`config.mk`:
```
export PLATFORM = ihp-sg13g2
export DESIGN_NAME = restoring_div_ctrl
export DESIGN_NICKNAME = d
export VERILOG_FILES = /design/src/rtl/div_pkg.sv /design/src/rtl/addsub_unit.sv /design/src/rtl/restoring_div_ctrl.sv
export SDC_FILE = /design/constraint.sdc
export NUM_CORES = 1
export LEC_CHECK = 0
export BUFFER_PORTS_ARGS = -buffer_cell sg13g2_buf_4
export CORE_ASPECT_RATIO = 1.2
export CORE_MARGIN = 25
export CORE_UTILIZATION = 63
export CTS_CLUSTER_SIZE = 7
export DETAILED_ROUTE_END_ITERATION = 12
export GPL_TIMING_DRIVEN = 0
export HOLD_SLACK_MARGIN = 0.1
export PLACE_DENSITY = 0.83
export SYNTH_ARGS = -nofsm -noshare
export SYNTH_HDL_FRONTEND = slang
export SYNTH_SLANG_ARGS = --single-unit
```
`constraint.sdc`:
```
create_clock -name clk -period 1.8 [get_ports clk]
set_input_delay 0.09 -clock clk [delete_from_list [all_inputs] [get_ports clk]]
set_output_delay 0.09 -clock clk [all_outputs]
set_load 0.02 [all_outputs]
```
`src/rtl/div_pkg.sv`:
```
// Shared types and constants for the restoring divider and its add/sub datapath.
package div_pkg;

    typedef enum logic [1:0] {
        IDLE = 2'd0,
        ITER = 2'd1,
        DONE = 2'd2
    } state_t;

    localparam int DIV_W = 4;

    // Ceiling log2; the controller sizes its iteration counter with clog2(W+1).
    function automatic int clog2(input int value);
        int result;
        result = 0;
        while ((1 << result) < value) begin
            result = result + 1;
        end
        return result;
    endfunction

endpackage

```
`src/rtl/addsub_unit.sv`:
```
// Ripple-carry adder/subtractor: sum = a + (b ^ {N{k}}) + k, cout is the carry out of the top bit.
module addsub_unit #(
    parameter int N = 5
) (
    input  logic [N-1:0] a,
    input  logic [N-1:0] b,
    input  logic         k,
    output logic [N-1:0] sum,
    output logic         cout
);

    logic [N:0] carry;

    assign carry[0] = k;

    for (genvar gi = 0; gi < N; gi++) begin : g_bit
        logic bx;
        assign bx            = b[gi] ^ k;
        assign sum[gi]       = a[gi] ^ bx ^ carry[gi];
        assign carry[gi + 1] = (a[gi] & bx) | (carry[gi] & (a[gi] ^ bx));
    end

    assign cout = carry[N];

endmodule

```
`src/rtl/restoring_div_ctrl.sv`:
```
// Unsigned restoring divider: one quotient bit per clock through a shared add/sub unit
// held in subtract mode. Results are registered on entry to DONE and held until the next one.
module restoring_div_ctrl
    import div_pkg::*;
#(
    parameter int W = DIV_W
) (
    input  logic         clk,
    input  logic         rst,
    input  logic         start,
    input  logic [W-1:0] dividend,
    input  logic [W-1:0] divisor,
    output logic         busy,
    output logic         done,
    output logic [W-1:0] quotient,
    output logic [W-1:0] remainder,
    output logic         div_by_zero
);

    localparam int CW = clog2(W + 1);

    state_t        state_reg;
    state_t        state_next;

    logic [W:0]    r_reg;
    logic [W-1:0]  q_reg;
    logic [W-1:0]  d_reg;
    logic [CW-1:0] cnt_reg;

    logic [W-1:0]  quotient_reg;
    logic [W-1:0]  remainder_reg;
    logic          div_by_zero_reg;

    logic [2*W:0]  rq_shift;
    logic [W:0]    rs;
    logic [W-1:0]  qs;
    logic [W:0]    trial;
    logic          no_borrow;
    logic [W:0]    r_next;
    logic [W-1:0]  q_next;

    logic          accept;
    logic          last_iter;

    // {R,Q} << 1; R's top bit is always zero between iterations so dropping it loses nothing.
    assign rq_shift = {r_reg, q_reg} << 1;
    assign rs       = rq_shift[2*W:W];
    assign qs       = rq_shift[W-1:0];

    addsub_unit #(
        .N(W + 1)
    ) u_addsub (
        .a   (rs),
        .b   ({1'b0, d_reg}),
        .k   (1'b1),
        .sum (trial),
        .cout(no_borrow)
    );

    always_comb begin
        r_next = no_borrow ? trial : rs;
        q_next = qs | W'(no_borrow);
    end

    assign accept    = start && (state_reg != ITER);
    assign last_iter = (state_reg == ITER) && (cnt_reg == CW'(1));

    // State register.
    always_ff @(posedge clk) begin
        if (rst) begin
            state_reg <= IDLE;
        end else begin
            state_reg <= state_next;
        end
    end

    // Next-state logic.
    always_comb begin
        state_next = state_reg;
        case (state_reg)
            IDLE: begin
                if (start) begin
                    state_next = (divisor == '0) ? DONE : ITER;
                end
            end
            ITER: begin
                if (cnt_reg == CW'(1)) begin
                    state_next = DONE;
                end
            end
            DONE: begin
                if (start) begin
                    state_next = (divisor == '0) ? DONE : ITER;
                end else begin
                    state_next = IDLE;
                end
            end
            default: state_next = IDLE;
        endcase
    end

    // Output decode.
    always_comb begin
        busy = (state_reg == ITER);
        done = (state_reg == DONE);
    end

    always_ff @(posedge clk) begin
        if (rst) begin
            r_reg           <= '0;
            q_reg           <= '0;
            d_reg           <= '0;
            cnt_reg         <= '0;
            quotient_reg    <= '0;
            remainder_reg   <= '0;
            div_by_zero_reg <= 1'b0;
        end else if (accept) begin
            r_reg   <= '0;
            q_reg   <= dividend;
            d_reg   <= divisor;
            cnt_reg <= CW'(W);
            if (divisor == '0) begin
                quotient_reg    <= '1;
                remainder_reg   <= dividend;
                div_by_zero_reg <= 1'b1;
            end
        end else if (state_reg == ITER) begin
            r_reg   <= r_next;
            q_reg   <= q_next;
            cnt_reg <= cnt_reg - CW'(1);
            // Publish from the final iteration's combinational result so DONE sees it at once.
            if (last_iter) begin
                quotient_reg    <= q_next;
                remainder_reg   <= r_next[W-1:0];
                div_by_zero_reg <= 1'b0;
            end
        end
    end

    assign quotient    = quotient_reg;
    assign remainder   = remainder_reg;
    assign div_by_zero = div_by_zero_reg;

endmodule

```
* After elaboration in Yosys (flattened, before gate mapping)
Cells that the tools add are included.
** Word-level totals
- Flip-flop bits (word level) :: 26
- Bits in latches :: 0
- Memory bits (writable) :: 0
- ROM bits :: 0
- Output and inout bits :: 11
- Logic and storage cells :: 75
- Memories kept :: 0
** Cells by class
- $add $sub $neg :: 1
- $mul :: 0
- Divide/modulo/power cells :: 0
- Order comparisons :: 0
- Equality and inequality tests :: 7
- Shift operators :: 0
- Mux-type cells :: 22
- Bitwise operators :: 27
- Reduce and logical (&&, ||, !) cells :: 9
** Operators by type and width (count)
- two-way mux 4 bit :: 11
- bitwise AND 1 bit :: 8
- two-way mux 2 bit :: 4
- bitwise XOR 1 bit :: 7
- two-way mux 3 bit :: 2
- != test 2 x 1 -> 1 bit, second input constant :: 3
- inverter 1 bit :: 6
- one-hot mux 2 bit (3 select lines) :: 1
- OR 1 bit :: 5
- logical NOT 4 bit :: 1
- two-way mux 1 bit :: 4
- OR 4 x 1 -> 4 bit :: 1
- nonzero test 2 bit :: 2
- equality test 3 x 1 -> 1 bit, second input constant :: 1
- AND reduction 3 bit :: 1
- subtractor 3 x 1 -> 3 bit, second input constant :: 1
- equality test 2 x 1 -> 1 bit, second input constant :: 1
- equality test 2 bit, second input constant :: 1
- logical AND 1 bit :: 2
- logical NOT 2 bit :: 1
- != test 2 bit, second input constant :: 1
- AND reduction 2 bit :: 1
- OR reduction 2 bit :: 1

* Depth between registers and ports, before layout
Gate-level depths: netlist of the first run.
- Word-level depth :: 15
- Depth in mapped cells :: 8

* By module
Synthesis of the first run repeated with hierarchy kept, for this count alone.
** Unflattened totals
- Cells, all modules :: 231
- Area, all modules :: 3251.3 um2
** By module, submodules not included
- restoring_div_ctrl :: instances 1, cells each 144, area each 2375.0 um2, seq. area each 1273.7 um2
- addsub_unit :: instances 1, cells each 87, area each 876.3 um2, seq. area each 0.0 um2

* Worst setup path before layout of the first run
Ideal clock, no wire load.
- Kind :: register to register
- Start point :: reg r_reg[0]
- End point :: reg r_reg[1]
- Library setup time :: 0.132 ns
- Arrival :: 1.011 ns
- Slack :: 0.657 ns
- Stages on the path, launching flop included :: 7
- Clock period less this slack :: 1.143 ns
- Cells stage by stage :: dfrbpq_1 -> nor2b_2 -> a21oi_2 -> a221oi_1 -> buf_2 -> a21o_1 -> nand4_1
** Between the ends
- Cells in the longest elaborated chain, start to end :: 10
- Elaborated cells between the ends (all ways) :: 12
- Those cells by class :: 1 x mux; 11 x bitwise
** Ends and longest elaborated chain
- from (decl) :: RTL line restoring_div_ctrl.sv:25 : logic [W:0] r_reg;
- from (signal assigned) :: RTL line restoring_div_ctrl.sv:128 : r_reg <= r_next;
- bitwise XOR 1 bit :: RTL line addsub_unit.sv:19, addsub_unit.sv:20
- bitwise AND 1 bit :: RTL line addsub_unit.sv:20 : assign carry[gi + 1] = (a[gi] & bx) | (carry[gi] & (a[gi] ^ bx));
- OR 1 bit :: RTL line addsub_unit.sv:20
- bitwise AND 1 bit :: RTL line addsub_unit.sv:20
- OR 1 bit :: RTL line addsub_unit.sv:20
- bitwise AND 1 bit :: RTL line addsub_unit.sv:20
- OR 1 bit :: RTL line addsub_unit.sv:20
- bitwise AND 1 bit :: RTL line addsub_unit.sv:20
- OR 1 bit :: RTL line addsub_unit.sv:20
- two-way mux 4 bit * :: RTL line restoring_div_ctrl.sv:61 : r_next = no_borrow ? trial : rs;
Mark *: on every way between the ends. The rest lies on a longest branch, timed or not.
A chain may end at the register's enable or synchronous reset.

* Final worst setup path of the first run
Ends and elaborated chain as after synthesis.

==> results of run 1 <==
==> logic make-up after synthesis <==
kind of cell,Yosys count
compound gates,40
mux,5
simple gates,118
xor+xnor,3
other cells,1
flops,26
buf+inv,20
==> how the worst min path moves through the flow <==
stage | to | slack, ps | depth (start not counted)
6_report | q_reg[0] | 180 | 4
5_1_grt | q_reg[1] | 170 | 4
4_1_cts | q_reg[0] | 170 | 4
3_5_place_dp | d_reg[1] | 270 | 3
3_3_place_gp | d_reg[0] | 270 | 3
2_1_floorplan | d_reg[0] | 200 | 2
==> power groups by stage <==
stage	sequential [mW]	combinational (mW)	clock [mW]
after floorplan	0.849	0.130	0
after global placement	0.851	0.182	0
after detailed placement	0.851	0.197	0
after CTS	0.840	0.204	0.239
after global routing	0.842	0.230	0.261
final	0.840	0.208	0.237
==> area by class of cell <==
cell class	instances	area share, %
multi-input combinational	166	43.7
sequential	26	33.5
timing repair buffer	35	11.3
tie	26	4.97
buffer	13	3.30
clock buffer	5	1.91
inverter	7	1.05
clock inverter	2	0.287
==> metal layers <==
metal,up-vias,global-route usage [%],wire (µm)
Metal5,-,0,0
Metal4,0,0.919,580
Metal3,94,9.41,2620
Metal2,761,18.0,3400
Metal1,885,-,-
==> worst min-delay path: cells and delay by family <==
kind | cells | cell delay [ps]
buf+inv | 1 | 60
simple gates | 2 | 100
mux | 1 | 110
==> timing repair <==
action                                  4_1_cts  5_1_grt
hold buffers                                  4        0
endpoints found under the setup margin        0        0
hold endpoints to repair                      4        0
==> metrics by stage <==
stage / setup slack, ps / instance area (µm²) / hold WS, ps / util [%]
after detailed placement: 207 / 3650 / 268 / 80.2
after CTS: 186 / 3800 / 170 / 83.5
after global routing: 7.30 / 3800 / 172 / 83.5
after global placement: 396 / 3560 / 266 / 78.3
after floorplan: 657 / 3290 / 196 / -
final: 153 / 3800 / 181 / 83.5
==> synthesized netlist by cell type <==
master    number
buf_8          1
or4_1          1
or3_1          2
a21o_1         9
tiehi          1
inv_2          1
nor3_1        10
nand3b_1       6
nor4_1         5
a22oi_1        2
a221oi_1       7
nor2b_2        1
buf_4          1
or2_1          2
buf_2          4
nor2_1        19
nand2b_1       6
nor2b_1        8
nor3_2         2
xnor2_1        3
a21oi_2        1
and2_1         6
o21ai_1       10
inv_1          6
a21oi_1       11
nand3_1       15
nand4_1        9
dfrbpq_1      26
buf_1          7
nand2b_2       2
mux2_1         5
nand2_1       24
==> impl_metrics.csv, run 1 <==
group,metric,value,unit
status,run_status,"finished, final reports clean",
finish,regArea,1270,µm²
sta,max_freq,607,MHz
drt,wirelength,6.60,mm
grt,grt_pass1_vias,1710,
finish,drive_above_1_share,13.2,%
grt,grt.overflow.total,0,
synthesis,synth_top_area_cell,"dfrbpq_1",
synthesis,synthMuxAreaShare,2.92,%
place,dp.final_hpwl,5.19,mm
power,p_clk_share,18.5,%
drt,drc_errors,0,
die,core_region_area,4550,µm²
critical_path,r2r-start,"r_reg[0]",
synthesis,synth-simple-area-share,34.8,%
sta,fin_tns_setup,0,ps
sta,min_period,1650,ps
clocking,cts_tree,"done",
clocking,root_buffer,"buf_4",
place,dp_cells,269,
clocking,clockBufferDepth,2,
critical_path,cp_num_cells,8,
synthesis,synth_top_area_share,41.0,%
hold_path,hp-start,"dividend[0]",
critical_path,critical-path-slowest-cell,"a221oi_1",
synthesis,synth_compound_area_share,14.3,%
finish,nFillCells,199,
critical_path,worst_path_most_repeated_cell,"buf_1",
sta,final_hold_viol_count,0,
sta,drv_slew,0,
finish,insertedDiodeCount,0,
clocking,cts_setup_buffers,0,
synthesis,synthesis.area,3100,µm²
die,nWellTaps,0,
critical_path,crit_required,1860,ps
power,p_sw,271,µW
power,power.internal,1.01,mW
power,power_density,338,nW/µm²
die,pin_count,22,
power,sequentialPowerShare,65.4,%
drt,vias_per_cell,6.21,
critical_path,worstSetupPathType,"register to register",
synthesis,synth_area_leaders,"dfrbpq_1 41%, nand2_1 5.6%, nor2_1 4.4%",
critical_path,r2r_end,"r_reg[1]",
finish,final_nets,291,
sta,clock_skew,7.88,ps
clocking,clkLatencyLatePin,200,ps
drt,drtIter0Drc,134,
sta,rsz0062_at_grt,"false",
power,switching_share,21.1,%
die,fp.dieW,114,µm
die,start_util,68.2,%
critical_path,critPathLaunchType,"register",
critical_path,cp_max_fo,8,
finish,multiInputGateArea,1660,µm²
sta,worstMarginPinSlew,358,ps
critical_path,critPathMaxStageDelay,320,ps
critical_path,crit_path_end,"r_reg[1]",
power,p_leak,68.0,nW
synthesis,synthDistinctLibCells,32,
place,gp_congestion,0.516,
synthesis,synth_xor_area_share,1.40,%
critical_path,arrival,1710,ps
drt,drtPass1Iterations,4,
clocking,htreeDepth,2,
finish,finalNonFillerCells,280,
place,io_buffers,19,
sta,drv_fanout,0,
power,pwr-share-comb,16.2,%
critical_path,startpoint,"r_reg[0]",
synthesis,syn_area_per_cell,14.6,µm²
synthesis,postSynthCellCount,213,
die,dieArea,14500,µm²
hold_path,min_path_type,"primary input to register",
clocking,numCtsBuffers,5,
clocking,cts.sinks,26,
synthesis,yosys_register_bits,26,
critical_path,reg2regPathDepth,8,
synthesis,synth_comb_area_leader,"simple AND/OR/NAND/NOR gates",
die,dieHeight,127,µm
finish,syn2layout_area_growth,22.3,%
grt,grt_start_max_net_pins,9,
job,drv_cap,0,
grt,grt_pass1_wl,10.8,mm
drt,wl_per_cell,23.6,µm
critical_path,regToRegSetupSlack,150,ps
clocking,clkTransAtPathRegs,50,ps
critical_path,endpoint_kind,"register",
critical_path,path_cells,"buf_1 -> nor2b_2 -> a21oi_2 -> a221oi_1 -> buf_2 -> buf_1 -> a21o_1 -> nand4_1",
die,rows,19,
grt,antenna_found_initial,0,
power,peakVddDrop,4.65,mV
critical_path,cp_num_buf_inv,3,
finish,final_cell_mix,"26 x dfrbpq_1, 26 x tiehi, 25 x buf_4, 24 x nand2_1",
sta,final-setup-viol-count,0,
synthesis,seq_area_frac_synth,41.0,%
sta,fin_crit_sh,91.5,%
grt,track_usage,6.83,%
power,power,1.29,mW
sta,slew_headroom,85.7,%
clocking,ctsResizeCount,0,
drt,drtAntennaViolNets,0,
drt,vias,1740,
critical_path,cp_top_family,"compound AO/OA/AOI/OAI gates",
synthesis,yosys_warnings,1,
(Power assumes the default switching activity.)
==> inputs of run 2 (changes only) <==
--- a/config.mk
+++ b/config.mk
@@ -5,15 +5,15 @@
 export SDC_FILE = /design/constraint.sdc
 export NUM_CORES = 1
 export LEC_CHECK = 0
+export ABC_AREA = 1
 export BUFFER_PORTS_ARGS = -buffer_cell sg13g2_buf_4
-export CORE_ASPECT_RATIO = 1.2
 export CORE_MARGIN = 25
-export CORE_UTILIZATION = 63
+export CORE_UTILIZATION = 60
 export CTS_CLUSTER_SIZE = 7
 export DETAILED_ROUTE_END_ITERATION = 12
 export GPL_TIMING_DRIVEN = 0
 export HOLD_SLACK_MARGIN = 0.1
-export PLACE_DENSITY = 0.83
+export PLACE_DENSITY = 0.82
 export SYNTH_ARGS = -nofsm -noshare
 export SYNTH_HDL_FRONTEND = slang
 export SYNTH_SLANG_ARGS = --single-unit
==> run 2 against run 1 <==
Against the previous run: core utilization down 2.0 points; synthesized cell count decreased by 28%; critical path depth increased by 2; highest routed layer unchanged; die area fell by 12%; sequential power barely moved; maximum frequency up 20%; register-to-register slack better by 280 ps; clock-buffer cell count unchanged; largest cell class is now registers; combinational power fell by 9%; non-clock buffer count fell by 12; sequential share of layout area up 7.9 points; clock power shrank 24%; critical endpoint is now quotient[0].
==> impl_metrics.csv, run 2 <==
group,metric,value,unit
synthesis,synthesis.area,2380,µm²
clocking,clkLatencyLatePin,210,ps
grt,grt_start_max_net_pins,9,
drt,drtIter0Drc,112,
synthesis,synthDistinctLibCells,22,
synthesis,synth_top_area_share,53.5,%
place,gp_congestion,0.494,
synthesis,synth_ff_type,"dfrbpq_1",
finish,drive_above_1_share,16.0,%
power,p_sw,249,µW
sta,min_period,1370,ps
critical_path,worst_path_most_repeated_cell,"inv_2",
critical_path,cp_num_buf_inv,5,
power,sequentialPowerShare,69.5,%
drt,wirelength,4.71,mm
die,pin_count,22,
drt,vias_per_cell,5.51,
die,start_util,63.1,%
sta,max_freq,729,MHz
clocking,cts.sinks,26,
drt,wl_metal4,289,µm
die,core_region_area,3770,µm²
power,power_density,392,nW/µm²
synthesis,seq_area_frac_synth,53.5,%
finish,final_nets,230,
critical_path,cp_max_fo,8,
critical_path,critPathMaxStageDelay,230,ps
synthesis,syn_area_per_cell,15.5,µm²
power,p_leak,61.7,nW
power,power.internal,957,µW
sta,fin_crit_sh,76.2,%
critical_path,endpoint_kind,"register",
place,dp.final_hpwl,3.75,mm
finish,insertedDiodeCount,0,
die,dieArea,12800,µm²
synthesis,yosys_register_bits,26,
drt,drc_errors,0,
sta,drv_fanout,0,
die,rows,16,
job,drv_cap,0,
clocking,cts_setup_buffers,0,
die,dieHeight,113,µm
hold_path,min_path_type,"primary input to register",
drt,metal2_length,2.52,mm
grt,grt_pass1_wl,7.65,mm
power,pwr-share-comb,15.7,%
critical_path,crit_required,1880,ps
grt,grt.overflow.total,0,
finish,final_area,3070,µm²
clocking,numCtsBuffers,5,
sta,slew_headroom,88.1,%
drt,vias,1207,
sta,final_hold_viol_count,0,
clocking,clockBufferDepth,2,
grt,antenna_found_initial,0,
sta,final-setup-viol-count,0,
drt,routed.top_layer,"Metal4",
critical_path,cp_top_family,"buffers and inverters",
critical_path,critical-path-slowest-cell,"dfrbpq_1",
synthesis,synthTopCellsByCount,"26 x dfrbpq_1, 23 x a21oi_1, 18 x o21ai_1",
die,nWellTaps,0,
finish,nFillCells,162,
drt,wl_metal3,1.90,mm
synthesis,synth_top_area_cell,"dfrbpq_1",
power,peakVddDrop,2.49,mV
sta,worstMarginPinSlew,299,ps
power,p_clk_share,14.8,%
sta,drv_slew,0,
place,post-place-ws,483,ps
critical_path,critPathLaunchType,"register",
place,io_buffers,21,
synthesis,yosysMostFrequentCell,"dfrbpq_1",
sta,rsz0062_at_grt,"false",
critical_path,arrival,1450,ps
critical_path,path_cells,"inv_2 -> nor2_2 -> inv_2 -> nand2_2 -> inv_2 -> a21oi_2 -> buf_1 -> inv_2 -> o21ai_1 -> a21oi_1",
drt,drtPass1Iterations,4,
sta,clock_skew,13.3,ps
sta,finalWorstSetupSlack,429,ps
clocking,htreeDepth,2,
status,run_status,"finished, final reports clean",
place,detailed_place.area,2900,µm²
clocking,clkTransAtPathRegs,80,ps
clocking,cts_tree,"done",
sta,fin_tns_setup,0,ps
drt,drtAntennaViolNets,0,
grt,track_usage,5.63,%
die,fp.dieW,113,µm
finish,syn2layout_area_growth,29.1,%
power,switching_share,20.6,%
critical_path,worstSetupPathType,"register to register",
drt,wl_per_cell,21.5,µm
clocking,root_buffer,"buf_2",
grt,grt_pass1_vias,1228,
synthesis,synth_area_leaders,"dfrbpq_1 54%, a21oi_1 8.8%, o21ai_1 6.9%",
finish,final_cell_mix,"26 x dfrbpq_1, 26 x tiehi, 23 x a21oi_1, 21 x buf_4, 18 x o21ai_1",
synthesis,yosys_warnings,1,
synthesis,postSynthCellCount,154,
## run 2: cell type report
type | count | area (µm²) | share of cell area [%]
timing repair buffer | 33 | 455 | 14.8
clock buffer | 5 | 45.4 | 1.48
inverter | 19 | 111 | 3.60
clock inverter | 2 | 10.9 | 0.354
tie | 26 | 189 | 6.14
sequential | 26 | 1270 | 41.4
multi-input combinational | 105 | 967 | 31.5
buffer | 3 | 21.8 | 0.708
## run 2: tightest hold or removal path, cell delays in order
cell and delay [ps]:
buf_4 60, nor2b_1 80, a221oi_1 70, nor2_1 40
## run 2: path summary, 6_finish.rpt
path	startpoint	end	slack [ps]	cells after the start
max	state_reg[0]	quotient[0]	430	10
min	dividend[3]	q_reg[3]	160	4
max reg2reg	state_reg[0]	quotient[0]	430	10
min reg2reg	quotient[1]	quotient[1]	310	2
## run 2: stage by stage
| step | std cells | total power [mW] | hold slack (ps) | util (%) |
|---|---|---|---|---|
| after detailed placement | 205 | 1.03 | 291 | 76.9 |
| after global placement | 200 | 1.02 | 282 | 76.0 |
| final | 219 | 1.21 | 156 | 81.4 |
| after floorplan | 179 | 0.967 | 200 | - |
| after CTS | 219 | 1.21 | 141 | 81.4 |
| after global routing | 219 | 1.26 | 146 | 81.4 |
## run 2: routing by layer
layer	vias to the layer above	global-route usage [%]
Metal5	-	0
Metal4	0	0
Metal3	48	8.17
Metal2	524	15.2
Metal1	635	-
## run 2: logic make-up (layout without fill, tap and decap cells)
group,Yosys count,in the layout,share of synthesized area (%)
XOR/XNOR,5,5,3.05
flip-flops,26,26,53.5
buffers and inverters,22,62,5.56
AO/OA/AOI/OAI,46,46,18.5
other,1,26,0.305
AND/OR/NAND/NOR,54,54,19.1
## run 2: repair_timing
item                      CTS  global route
resized for setup           0             0
hold endpoints to repair    9             0
hold buffers                7             0
## run 2: power groups by stage
stage	combinational (mW)	sequential (mW)	clock [mW]
floorplan	0.113	0.854	0
global placement	0.166	0.853	0
detailed placement	0.175	0.855	0
CTS	0.185	0.838	0.187
global route	0.213	0.838	0.208
finish	0.189	0.838	0.179
==> inputs of run 3 (changes only) <==
--- a/config.mk
+++ b/config.mk
@@ -8,12 +8,12 @@
 export ABC_AREA = 1
 export BUFFER_PORTS_ARGS = -buffer_cell sg13g2_buf_4
 export CORE_MARGIN = 25
-export CORE_UTILIZATION = 60
+export CORE_UTILIZATION = 56
 export CTS_CLUSTER_SIZE = 7
 export DETAILED_ROUTE_END_ITERATION = 12
 export GPL_TIMING_DRIVEN = 0
 export HOLD_SLACK_MARGIN = 0.1
-export PLACE_DENSITY = 0.82
+export PLACE_DENSITY = 0.77
 export SYNTH_ARGS = -nofsm -noshare
 export SYNTH_HDL_FRONTEND = slang
 export SYNTH_SLANG_ARGS = --single-unit
==> constraint.sdc (replaced) <==
create_clock -name clk -period 1.43 [get_ports clk]
set_input_delay 0.0715 -clock clk [delete_from_list [all_inputs] [get_ports clk]]
set_output_delay 0.0715 -clock clk [all_outputs]
set_load 0.02 [all_outputs]
==> run 3 against run 2 <==
Against the previous run: sequential share of layout area is essentially flat; die area up 4.0%; core utilization shrank 2.4 points; hold slack lost 37 ps; largest power group unchanged; highest routed layer unchanged.
==> impl_metrics.csv, run 3 (same netlist as run 2, synthesis figures left out) <==
group,metric,value,unit
finish,nFillCells,155,
critical_path,worstSetupPathType,"register to register",
die,rows,16,
status,run_status,"finished, final reports clean",
sta,drv_slew,0,
clocking,cts.sinks,26,
sta,clock_skew,12.9,ps
clocking,cts_tree,"done",
critical_path,arrival,1390,ps
die,dieArea,13300,µm²
critical_path,cp_num_buf_inv,5,
place,dp_cells,205,
sta,drv_fanout,0,
power,p_leak,72.4,nW
clocking,clockBufferDepth,2,
critical_path,cp_top_family,"buffers and inverters",
power,peakVddDrop,3.62,mV
sta,final_hold_viol_count,0,
clocking,root_buffer,"buf_2",
die,start_util,61.2,%
hold_path,min_path_type,"primary input to register",
grt,grt.overflow.total,0,
die,fp.dieW,115,µm
power,power_density,495,nW/µm²
critical_path,critical-path-slowest-cell,"dfrbpq_1",
place,dp.final_hpwl,3.59,mm
finish,final_area,3080,µm²
critical_path,crit_required,1520,ps
die,nWellTaps,0,
sta,final-setup-viol-count,0,
finish,insertedDiodeCount,0,
finish,syn2layout_area_growth,29.2,%
job,drv_cap,0,
grt,grt_pass1_wl,7.42,mm
sta,slew_headroom,86.8,%
clocking,clkLatencyLatePin,210,ps
drt,wirelength,4.52,mm
critical_path,path_cells,"inv_2 -> nor2_2 -> inv_2 -> nand2_2 -> inv_2 -> a21oi_2 -> buf_2 -> inv_2 -> o21ai_1 -> a21oi_1",
critical_path,worst_path_most_repeated_cell,"inv_2",
critical_path,critPathMaxStageDelay,230,ps
place,gp_congestion,0.475,
die,core_region_area,3890,µm²
sta,min_period,1290,ps
critical_path,regToRegSetupSlack,140,ps
drt,vias,1212,
critical_path,critPathLaunchType,"register",
sta,fin_tns_setup,0,ps
drt,drtAntennaViolNets,0,
sta,max_freq,774,MHz
finish,final_nets,230,
grt,grt_pass1_vias,1227,
drt,drc_errors,0,
drt,wl_per_cell,20.6,µm
drt,vias_per_cell,5.53,
finish,finalNonFillerCells,219,
finish,final_cell_mix,"26 x dfrbpq_1, 26 x tiehi, 23 x a21oi_1, 21 x buf_4, 18 x o21ai_1",
grt,track_usage,4.90,%
die,pin_count,22,
critical_path,cp_max_fo,8,
clocking,clkTransAtPathRegs,90,ps
critical_path,endpoint_kind,"register",
drt,drtIter0Drc,127,
drt,drtPass1Iterations,4,
grt,antenna_found_initial,0,
finish,drive_above_1_share,16.4,%
clocking,htreeDepth,2,
sta,fin_crit_sh,90.3,%
sta,worstMarginPinSlew,330,ps
place,io_buffers,21,
clocking,numCtsBuffers,5,
grt,grt_start_max_net_pins,9,
sta,rsz0062_at_grt,"false",
die,dieHeight,115,µm
place,detailed_place.area,2900,µm²
run 3: cell count changes in the layout (fill, tap and decap cells not counted):
cell,change
buf_2,+1
buf_1,-1
run 3: layer usage:
layer	GRT usage (%)	routed length, µm	vias up
Metal1	-	-	638
Metal2	13.0	2480	535
Metal3	7.10	1850	39
Metal4	0.238	191	0
Metal5	0	0	-
run 3: area by class of cell:
cell class              instances  area [µm²]  area share, %
flip-flops and latches         26        1270           41.4
repair buffers                 33         457           14.9
tie cells                      26         189           6.14
multi-input cells             105         967           31.4
clock inverters                 2        10.9          0.354
plain buffers                   3        21.8          0.708
clock buffers                   5        45.4           1.47
inverters                      19         111           3.60
run 3: worst paths after layout:
kind / start / end / cells after the start
worst max register to register: state_reg[0] / quotient[0] / 10
worst min-delay path: dividend[2] / q_reg[2] / 4
worst max-delay path: state_reg[0] / quotient[0] / 10
worst min register to register: quotient[1] / quotient[1] / 2
run 3: what timing repair did:
item	CTS	global route
gates resized for setup	0	1
hold endpoints to repair	11	0
setup buffers	0	0
setup endpoints to repair	0	4
hold buffers	7	0
run 3: stage by stage:
stage,utilization [%],setup WS (ps),power [mW],hold slack (ps)
detailed placement,74.6,129,1.29,286
CTS,79.0,96.9,1.52,115
finish,79.1,139,1.52,119
global route,79.1,15.9,1.58,112
global placement,73.7,239,1.28,269
floorplan,-,438,1.22,181
run 3: tightest hold or removal path, delay by kind of cell:
kind                   cells  cell delay (ps)
buffers and inverters      1               50
and+or+nand+nor            2              100
AOI/OAI and AO/OA          1               60
run 3: power breakdown:
group | switching, mW | internal [mW] | total [mW]
Clock | 0.156 | 0.0748 | 0.231
Sequential | 0.0224 | 1.03 | 1.05
Combinational | 0.140 | 0.0978 | 0.238
